**config.mk**
```make
export PLATFORM = ihp-sg13g2
export DESIGN_NAME = rom_arb
export DESIGN_NICKNAME = d
export VERILOG_FILES = /design/src/rtl/rom_arb.sv
export SDC_FILE = /design/constraint.sdc
export NUM_CORES = 1
export LEC_CHECK = 0
export ABC_AREA = 0
export BUFFER_PORTS_ARGS = -buffer_cell sg13g2_buf_2
export CELL_PAD_IN_SITES_DETAIL_PLACEMENT = 1
export CELL_PAD_IN_SITES_GLOBAL_PLACEMENT = 1
export CORE_MARGIN = 20
export CORE_UTILIZATION = 38
export CTS_CLUSTER_DIAMETER = 50
export DETAILED_ROUTE_END_ITERATION = 16
export GPL_TIMING_DRIVEN = 0
export PLACE_DENSITY = 0.92
export SLEW_MARGIN = 5
export SYNTH_ARGS = -nofsm -noshare
export SYNTH_HDL_FRONTEND = slang
export SYNTH_SLANG_ARGS = --single-unit
```
**constraint.sdc**
```tcl
create_clock -name clk -period 1.16 [get_ports clk]
set_input_delay 0.058 -clock clk [delete_from_list [all_inputs] [get_ports clk]]
set_output_delay 0.058 -clock clk [all_outputs]
set_load 0.05 [all_outputs]
```
**src/rtl/rom_arb.sv**
```systemverilog
// Two-requester (instruction fetch / data load) arbiter in front of a single-port ROM,
// one read outstanding, skid register for back-pressure. Macro ROM_ARB_RR_EN enables round-robin.
module rom_arb #(
   parameter int ROM_WORDS = 256
) (
   input  logic        clk,
   input  logic        rst_n,
   input  logic        i_req,
   input  logic [31:0] i_addr,
   output logic        i_gnt,
   output logic        i_rvalid,
   output logic [31:0] i_rdata,
   output logic        i_rerr,
   input  logic        i_ready,
   input  logic        d_req,
   input  logic [31:0] d_addr,
   output logic        d_gnt,
   output logic        d_rvalid,
   output logic [31:0] d_rdata,
   output logic        d_rerr,
   input  logic        d_ready,
   output logic [31:0] rom_a,
   input  logic [31:0] rom_rd
);

   typedef enum logic [1:0] {IDLE, RESP, HOLD} state_t;

   state_t      state, state_nxt;
   logic        owner_d;
   logic        err;
   logic [31:0] skid;
   logic [31:0] rom_a_q;
   logic        busy, hs, gnt_ok, any_gnt, pick_d, oor;
   logic [31:0] gnt_addr, rsp_data;

`ifdef ROM_ARB_RR_EN
   logic ptr_d;
   assign pick_d = ptr_d;
`else
   assign pick_d = 1'b1;
`endif

   always_comb begin
      busy      = 1'b0;
      hs        = 1'b0;
      gnt_ok    = 1'b0;
      d_gnt     = 1'b0;
      i_gnt     = 1'b0;
      any_gnt   = 1'b0;
      gnt_addr  = i_addr;
      oor       = 1'b0;
      rom_a     = rom_a_q;
      rsp_data  = 32'h0;
      state_nxt = state;

      busy    = (state != IDLE);
      hs      = busy && (owner_d ? d_ready : i_ready);
      gnt_ok  = rst_n && (!busy || hs);
      d_gnt   = gnt_ok && d_req && (!i_req || pick_d);
      i_gnt   = gnt_ok && i_req && !d_gnt;
      any_gnt = d_gnt || i_gnt;
      if (d_gnt) gnt_addr = d_addr;
      oor = ({2'b00, gnt_addr[31:2]} >= 32'(ROM_WORDS));
      if (any_gnt) rom_a = gnt_addr;

      // Out-of-range responses are zeroed here so the skid only ever holds clean data.
      if (state == HOLD) rsp_data = skid;
      else if (!err)     rsp_data = rom_rd;

      case (state)
         IDLE:    if (any_gnt) state_nxt = RESP;
         RESP:    if (hs) state_nxt = any_gnt ? RESP : IDLE;
                  else    state_nxt = HOLD;
         HOLD:    if (hs) state_nxt = any_gnt ? RESP : IDLE;
         default: state_nxt = IDLE;
      endcase
   end

   assign i_rvalid = busy && !owner_d;
   assign d_rvalid = busy && owner_d;
   assign i_rdata  = i_rvalid ? rsp_data : 32'h0;
   assign d_rdata  = d_rvalid ? rsp_data : 32'h0;
   assign i_rerr   = i_rvalid && err;
   assign d_rerr   = d_rvalid && err;

   always_ff @(posedge clk) begin
      if (!rst_n) begin
         state   <= IDLE;
         owner_d <= 1'b0;
         err     <= 1'b0;
         skid    <= 32'h0;
         rom_a_q <= 32'h0;
`ifdef ROM_ARB_RR_EN
         ptr_d   <= 1'b1;
`endif
      end else begin
         state <= state_nxt;
         if (any_gnt) begin
            owner_d <= d_gnt;
            err     <= oor;
            rom_a_q <= gnt_addr;
         end
         if (state == RESP && !hs) skid <= rsp_data;
`ifdef ROM_ARB_RR_EN
         // Loser of a contended grant is favoured next time.
         if (any_gnt && i_req && d_req) ptr_d <= !d_gnt;
`endif
      end
   end

endmodule

```
After elaboration in Yosys (flattened, before gate mapping):

Index checks and enable logic that the tools add are counted.

* register bits: 68
* output and inout port bits: 102
* logic and storage cells: 41
* input port bits: 102

* muxes and demuxes: 12
* reductions and logical operators: 19
* magnitude comparators: 1
* equality and inequality tests: 4

Operator list (number)
* 2-to-1 mux 32 bit: 6
* >= comparator 30 x 9 -> 1 bit (second input constant): 1
* logical AND 1 bit: 10
* 2-to-1 mux 2 bit: 3
* case mux 2 bit (3 select lines): 1
* zero test 1 bit: 4
* != test 2 bit (second input constant): 2
* equality test 2 x 1 -> 1 bit (second input constant): 1
* equality test 2 bit (second input constant): 1
* zero test 2 bit: 1
* logical OR 1 bit: 2
* 2-to-1 mux 1 bit: 2
* AND reduction 2 bit: 1
* nonzero test 2 bit: 1

Logic depth before layout (Yosys ltp):

Gate-level depths: netlist of run 1.

* depth after elaboration: 11
* mapped depth: 8
* gate-level depth less buffers: 5

Worst setup path before layout of run 1:

OpenSTA, ideal clock, no wires.

* kind: register to register
* from: register owner_d
* to: register rom_a_q[15]
* path buffers: 3
* data required time: 1.039 ns
* stages on the path, launching flop included: 8
* slack: -0.270 ns
* library setup time: 0.121 ns
* period minus slack after synthesis: 1.430 ns
* data arrival time: 1.309 ns
* cells stage by stage: dfrbpq_1 -> mux2_2 -> o21ai_1 -> buf_8 -> buf_16 -> buf_8 -> o21ai_1 -> and2_1

* cells in the longest elaborated chain, start to end: 9
* elaborated cells on any way between the ends: 11
* classes of those cells: mux: 3; reduce/logical: 8

RTL lines
* start, declared: line 29 `logic owner_d;`
* start signal, assigned: line 99 `owner_d <= d_gnt;`
* 2-to-1 mux 1 bit (*): line 57 `hs = busy && (owner_d ? d_ready : i_ready);`
* logical AND 1 bit (*): line 57
* logical OR 1 bit (*): line 58 `gnt_ok = rst_n && (!busy || hs);`
* logical AND 1 bit (*): line 58
* logical AND 1 bit: line 59 `d_gnt = gnt_ok && d_req && (!i_req || pick_d);`
* zero test 1 bit: line 60 `i_gnt = gnt_ok && i_req && !d_gnt;`
* logical AND 1 bit: line 60
* logical OR 1 bit: line 61 `any_gnt = d_gnt || i_gnt;`
* 2-to-1 mux 32 bit (*)
* named net rom_a[15]: line 22 `output logic [31:0] rom_a,`
* end signal, assigned: line 101 `rom_a_q <= gnt_addr;`
* end, declared: line 32 `logic [31:0] rom_a_q;`

Mark *: on every way through the listed nets, which the timed path passes. The rest lies on a longest branch.
A chain may end at the register's enable or synchronous reset.

Final worst setup path of run 1:

* from: register owner_d
* to: output rom_a[11]

* cells in the longest elaborated chain, start to end: 9
* elaborated cells on any way between the ends: 11
* classes of those cells: mux: 3; reduce/logical: 8

RTL lines (line)
* 2-to-1 mux 1 bit (*): 57
* logical AND 1 bit (*): 57
* logical OR 1 bit (*): 58
* logical AND 1 bit (*): 58
* logical AND 1 bit: 59
* zero test 1 bit: 60
* logical AND 1 bit: 60
* logical OR 1 bit: 61
* 2-to-1 mux 32 bit (*)
* end, declared: 22

Every way passes the cells marked *; elsewhere a longest branch is shown, timed or not.

==> metrics.csv, run 1 <==
stage,metric,value,unit
timing,min_period_over_period,1.38,
min_path,hold-path-endpoint,skid[3],
clock_network,path_clk_slew,30,ps
layout,ff_latch_area,3340,um2
floorplanning,tap_cells,0,
logic_synthesis,ys_ff_latch,68,
layout,final_area,15100,um2
floorplanning,core_area,21100,um2
power,combPwrFrac,0.273,
routing,route.metal4.wl,3070,um
clock_network,cts_tree,built,
layout,synthToLayoutAreaGrowth,83.6,%
power,power.share.clock,0.347,
timing,fmax,0.624,GHz
flow_run,maxCapViolCount,0,
setup_path,crit_fanout,8,
layout,multi_input_area,4490,um2
layout,fin_cells,1015,
logic_synthesis,netlist_top_cells_area,"dfrbpq_1 (40%), o21ai_1 (11%), and2_1 (11%)",
floorplanning,num_rows,38,
layout,n_fill_cell,1325,
clock_network,clock_sinks,68,
timing,setup_viol,165,
routing,wl_metal3,16300,um
routing,wl_metal2,20900,um
layout,nets,1104,
setup_path,cp-end-kind,output port,
global_route,antenna_found_initial,0,
logic_synthesis,synth.largest_area_cell,dfrbpq_1,
layout,diodes,0,
setup_path,crit_top_cell,buf_8,
floorplanning,ios,204,
logic_synthesis,synth_cells,589,
clock_network,cts-buffers-inserted,17,
min_path,hp-class,in2reg,
power,p_leak,0.431,uW
setup_path,ff2ff_path_depth,13,
setup_path,crit_buf_inv,6,
status,violations,"fanout limit, setup timing",
placed_design,dp.final_hpwl,22600,um
setup_path,cp_slowest_stage_delay,200,ps
timing,worst_slew_pin_slew,291,ps
setup_path,rr_endpoint,rom_a_q[11],
routing,wire_per_inst,39.7,um
clock_network,clock_path_buffers,2,
setup_path,startpoint,owner_d,
power,intPower,6590,uW
setup_path,cp.required,1100,ps
timing,rsz0062_at_grt,yes,
clock_network,clk_root_buffer_cell,buf_8,
floorplanning,start_util,0.391,
timing,final_hold_viol_count,0,
clock_network,clock_latency,300,ps
global_route,grt_max_degree,17,
setup_path,cpMaxStageDelayCell,buf_4,
floorplanning,die_height,187,um
setup_path,critPathKind,reg2out,
logic_synthesis,ys_seq_area_frac,0.404,
timing,setup_ws,-443,ps
global_route,grtUsageTotal,0.137,
min_path,min_path_cells,5,
routing,route.detailed.drc,0,
setup_path,timing.rr.start,owner_d,
power,power_frac_seq,0.380,
layout,utilization,0.717,
power,p_per_area,587,nW/um2
setup_path,reg2reg_slack,-430,ps
global_route,overflow,0,
setup_path,cp_cell_sequence,mux2_2 > o21ai_1 > buf_8 > buf_1 > buf_8 > buf_8 > buf_16 > o21ai_1 > buf_4,
power,finalPower,8890,uW
routing,via_per_inst,6.46,
routing,first_iter_violations,529,
setup_path,arrival,1550,ps
logic_synthesis,synth.avg_cell_area,14.0,um2
placed_design,io_buffer_count,201,
timing,timing.slew.headroom,0.884,
logic_synthesis,yosys.area.top_type_share,0.404,
timing,layout_min_cycle_time,1600,ps
power,peakVddDrop,13.5,mV
routing,dr.pass1.iters,5,
setup_path,cp_top_family,buffers and inverters,
timing,fin_worst_skew,16.1,ps
logic_synthesis,synth_most_common_cell,o21ai_1,
placed_design,dp.cells,906,
floorplanning,die_x,187,um
logic_synthesis,yosysWarnings,1,
layout,layout-drive-gt1-share,0.412,
global_route,grt_pass1_vias,6324,
clock_network,htreeDepth,4,
placed_design,dpl_cell_area,11000,um2
logic_synthesis,syn_area,8250,um2
power,p_sw_frac,0.259,
routing,wirelength,40300,um
timing,drv_fanout,1,
logic_synthesis,synthTopCellsByCount,"o21ai_1 (99), and2_1 (98), nor2_1 (71), a21oi_1 (68), dfrbpq_1 (68)",
routing,ant_nets,0,
logic_synthesis,synthFlopType,dfrbpq_1,
floorplanning,dieArea,35100,um2
status,outcome,finished with violations,
setup_path,startpoint_type,flip-flop,
min_path,worstHoldStart,rom_rd[3],
timing,drv_slew,0,
logic_synthesis,synth_cell_types,28,
placed_design,gp_congestion,0.618,
timing,hold_slack,31.6,ps
routing,vias,6557,
global_route,grt_pass1_wl,53400,um
power,p_switching,2300,uW
==> metrics by stage <==
step,TNS [ps],setup slack (ps)
after global routing,-61360,-549
after detailed placement,-41780,-561
after CTS,-33510,-373
after global placement,-110,-25.3
after floorplan,-6740,-243
final,-44070,-443
==> worst max-delay path by stage <==
stage	to	slack, ps	cells past startpoint
floorplan	rom_a_q[15]	-240	7
global placement	i_rdata[28]	-30	6
detailed placement	rom_a[27]	-560	9
CTS	rom_a[18]	-370	9
global route	rom_a[11]	-550	9
finish	rom_a[11]	-440	9
==> state kept, by name, indices dropped and copies added, names as in the netlist <==
signal	cells
skid	32
state	2
err	1
owner_d	1
rom_a_q	32
==> tightest hold or removal path, cell delays in order <==
cell	delay, ps
buf_2	60
nand2b_1	60
nor2_2	50
a21oi_2	40
nor2_1	30
==> repair_timing <==
item                                    4_1_cts  5_1_grt
hold buffers                                  4        1
pin swaps                                   102       47
endpoints found under the hold margin         4        1
endpoints found under the setup margin      167      167
setup buffers                                61       40
gates resized for setup                     282      150
==> power groups by stage <==
| stage | clock (uW) | sequential [uW] | combinational, uW |
|---|---|---|---|
| floorplan | 0 | 3380 | 1000 |
| global placement | 0 | 3380 | 1460 |
| detailed placement | 0 | 3380 | 1550 |
| CTS | 3050 | 3360 | 2060 |
| global route | 3220 | 3380 | 2530 |
| finish | 3090 | 3380 | 2430 |
==> logic make-up after synthesis <==
group,share of synthesized area
AO/OA/AOI/OAI,0.187
AND/OR/NAND/NOR,0.312
other,0.000880
flip-flops,0.404
buffers and inverters,0.0917
XOR/XNOR,0.00176
multiplexers,0.00242
==> area by class of cell <==
class,instances,area share
repair buffers,330,0.326
multi-input cells,459,0.297
clock buffers,20,0.0509
plain buffers,52,0.0668
tie cells,68,0.0326
inverters,6,0.00252
flip-flops and latches,68,0.221
clock inverters,12,0.00432
==> cells in the final DEF, fill, tap and decap left out, types with 2 or more instances in the layout <==
| cell | instances |
|---|---|
| a21oi_2 | 15 |
| nand2_2 | 17 |
| nand2b_1 | 32 |
| and3_1 | 32 |
| inv_1 | 17 |
| a21oi_1 | 53 |
| buf_1 | 80 |
| dfrbpq_1 | 64 |
| buf_8 | 114 |
| and2_1 | 77 |
| buf_16 | 35 |
| dlygate4sd3_1 | 5 |
| nand3b_1 | 2 |
| dfrbpq_2 | 4 |
| buf_4 | 45 |
| buf_2 | 122 |
| tiehi | 68 |
| nor2_2 | 40 |
| or4_1 | 2 |
| and2_2 | 21 |
| nand3_1 | 2 |
| nand2_1 | 17 |
| o21ai_1 | 99 |
| nor2_1 | 32 |
| nor3_2 | 2 |
| nor4_1 | 9 |
==> per-layer routing <==
metal / share of wire / track usage / up-vias
Metal1: - / - / 2803
Metal2: 0.52 / 0.361 / 3319
Metal3: 0.40 / 0.199 / 431
Metal4: 0.076 / 0.00807 / 4
Metal5: 0.00015 / 0 / -
(Power assumes the default switching activity.)
==> run 2, diff against run 1 <==
Settings changed: ABC_AREA 0 to 1, CORE_UTILIZATION 38 to 36, PLACE_DENSITY 0.92 to 0.9.
==> metrics.csv, run 2 <==
stage,metric,value,unit,change
status,outcome,finished with violations,,unchanged
status,violations,"fanout limit, setup timing",,unchanged
floorplanning,die_height,188,um,was 187 um
layout,top_regs,"rom_a_q x32, skid x32, state x2",,unchanged
clock_network,cts-buffers-inserted,17,,unchanged
timing,timing.slew.headroom,0.893,,was 0.884
layout,diodes,0,,unchanged
routing,ant_nets,0,,unchanged
power,peakVddDrop,13.6,mV,was 13.5 mV
setup_path,arrival,1800,ps,was 1550 ps
floorplanning,tap_cells,0,,unchanged
clock_network,clock_sinks,68,,unchanged
routing,via_per_inst,6.42,,was 6.46
logic_synthesis,synthTopCellsByCount,"nor2_1 (129), a21oi_1 (90), dfrbpq_1 (68), inv_1 (64), nand2_1 (60)",,"was o21ai_1 (99), and2_1 (98), nor2_1 (71), a21oi_1 (68), dfrbpq_1 (68)"
global_route,grt_pass1_wl,50700,um,was 53400 um
timing,drv_fanout,1,,unchanged
clock_network,cts_tree,built,,unchanged
layout,synthToLayoutAreaGrowth,104,%,was 83.6%
logic_synthesis,netlist_top_cells_area,"dfrbpq_1 (42%), nor2_1 (12%), a21oi_1 (10%)",,"was dfrbpq_1 (40%), o21ai_1 (11%), and2_1 (11%)"
placed_design,dp.final_hpwl,21000,um,was 22600 um
routing,wirelength,43900,um,was 40300 um
logic_synthesis,synth_cell_types,21,,was 28
setup_path,timing.rr.start,state[0],,was owner_d
power,p_leak,0.369,uW,was 0.431 uW
power,p_per_area,875,nW/um2,was 587 nW/um2
clock_network,path_clk_slew,30,ps,about the same
clock_network,clock_latency,310,ps,was 300 ps
global_route,grt_pass1_vias,6279,,was 6324
flow_run,maxCapViolCount,0,,unchanged
timing,final_hold_viol_count,0,,unchanged
global_route,antenna_found_initial,0,,unchanged
timing,setup_ws,-700,ps,was -443 ps
routing,dr.pass1.iters,4,,was 5
timing,fmax,0.538,GHz,was 0.624 GHz
global_route,overflow,0,,unchanged
floorplanning,dieArea,35400,um2,was 35100 um2
layout,layout-drive-gt1-share,0.489,,was 0.412
logic_synthesis,yosys.area.top_type_share,0.422,,was 0.404
routing,first_iter_violations,761,,was 529
setup_path,rr_endpoint,rom_a_q[22],,was rom_a_q[11]
clock_network,clock_path_buffers,2,,unchanged
power,finalPower,14100,uW,was 8890 uW
floorplanning,die_x,188,um,was 187 um
placed_design,dpl_cell_area,10800,um2,was 11000 um2
timing,layout_min_cycle_time,1860,ps,was 1600 ps
timing,setup_viol,167,,was 165
setup_path,ff2ff_path_depth,18,,was 13
layout,final_cell_mix,"buf_1 (140), buf_8 (137), buf_2 (128)",,"was buf_2 (122), buf_8 (114), o21ai_1 (99)"
setup_path,cp.required,1100,ps,about the same
logic_synthesis,synthFlopType,dfrbpq_1,,unchanged
timing,rsz0062_at_grt,yes,,unchanged
placed_design,io_buffer_count,201,,unchanged
floorplanning,ios,204,,unchanged
min_path,hp-class,in2reg,,unchanged
setup_path,critPathKind,reg2out,,unchanged
logic_synthesis,synth.largest_area_cell,dfrbpq_1,,unchanged
logic_synthesis,synth_cells,625,,was 589
logic_synthesis,synth_most_common_cell,nor2_1,,was o21ai_1
global_route,grtUsageTotal,0.129,,was 0.137
floorplanning,num_rows,38,,unchanged
layout,nets,1197,,was 1104
routing,route.detailed.drc,0,,unchanged
logic_synthesis,syn_area,7900,um2,was 8250 um2
routing,vias,7118,,was 6557
logic_synthesis,ys_seq_area_frac,0.422,,was 0.404
timing,fin_worst_skew,12.9,ps,was 16.1 ps
timing,min_period_over_period,1.60,,was 1.38
logic_synthesis,synth.avg_cell_area,12.6,um2,was 14.0 um2
routing,wire_per_inst,39.6,um,was 39.7 um
floorplanning,start_util,0.372,,was 0.391
setup_path,cp-end-kind,output port,,unchanged
clock_network,htreeDepth,4,,unchanged
setup_path,startpoint_type,flip-flop,,unchanged
clock_network,clk_root_buffer_cell,buf_8,,unchanged
setup_path,crit_fanout,8,,unchanged
timing,worst_slew_pin_slew,267,ps,was 291 ps
layout,final_common_cell,buf_1,,was buf_2
placed_design,gp_congestion,0.604,,was 0.618
timing,drv_slew,0,,unchanged
layout,final_area,16100,um2,was 15100 um2
setup_path,startpoint,state[0],,was owner_d
setup_path,endpoint,rom_a[22],,was rom_a[11]
setup_path,reg2reg_slack,-670,ps,was -430 ps
logic_synthesis,yosysWarnings,1,,unchanged
floorplanning,core_area,21200,um2,was 21100 um2
global_route,grt_max_degree,17,,unchanged
logic_synthesis,ys_ff_latch,68,,unchanged
-- run 2: kinds of logic after synthesis --
| group | count (synthesis) | synth area share |
|---|---|---|
| buffers and inverters | 114 | 0.109 |
| AOI/OAI and AO/OA | 133 | 0.153 |
| other | 1 | 0.000918 |
| and+or+nand+nor | 309 | 0.315 |
| DFF | 68 | 0.422 |
-- run 2: stage by stage --
stage / util / TNS [ps] / hold slack, ps / cells / setup slack (ps)
finish: 0.758 / -63410 / 81.6 / 1108 / -700
global route: 0.758 / -77330 / 78.1 / 1108 / -825
CTS: 0.676 / -50290 / 34.8 / 1055 / -553
floorplan: - / -14500 / 266 / 692 / -247
detailed placement: 0.511 / -44630 / 286 / 936 / -573
global placement: 0.496 / -19200 / 283 / 893 / -344
-- run 2: worst min path at each step --
stage	startpoint	end	slack, ps	cells past startpoint
after CTS	i_req	owner_d	30	3
after detailed placement	state[0]	state[0]	290	1
final	rom_rd[23]	skid[23]	80	5
after global placement	state[0]	state[0]	280	1
after global routing	rom_rd[23]	skid[23]	80	5
after floorplan	d_ready	state[1]	270	4
-- run 2: timing repair --
| item | CTS | global route |
|---|---|---|
| hold endpoints to repair | 0 | 0 |
| pin swaps | 50 | 64 |
| hold buffers | 0 | 0 |
| setup endpoints to repair | 166 | 168 |
| setup buffers | 97 | 76 |
| resized for setup | 313 | 212 |
-- run 2: area by class of cell --
type | count | area (um2)
Sequential cell | 68 | 3340
Clock inverter | 12 | 65.3
Timing Repair Buffer | 387 | 5560
Inverter | 66 | 415
Clock buffer | 20 | 771
Tie cell | 68 | 494
Buffer | 45 | 836
Fill cell | 1351 | 5140
Multi-Input combinational cell | 442 | 4610
-- run 2: report_power, final --
part           internal, uW  switching (uW)  total (uW)
registers              3790             219        4010
clock network          2120            1030        3160
logic                  3190            3720        6910
total                  9100            4970       14100
-- run 2: per-layer routing --
metal | up-vias | wire, um | global-route usage
Metal1 | 2967 | - | -
Metal2 | 3587 | 23100 | 0.348
Metal3 | 554 | 16300 | 0.182
Metal4 | 10 | 4440 | 0.00390
Metal5 | - | 57 | 0
-- run 2: critical path, cell delays in order, from the launching register on --
cell	delay [ps]
dfrbpq_2	190
nor2_2	110
nor2_2	70
nand2_2	50
nand3_1	170
nand3_1	120
buf_8	110
inv_8	30
nor2_2	70
buf_8	100
inv_8	40
buf_16	80
buf_16	80
nor2_2	100
nor2_2	80
buf_8	100
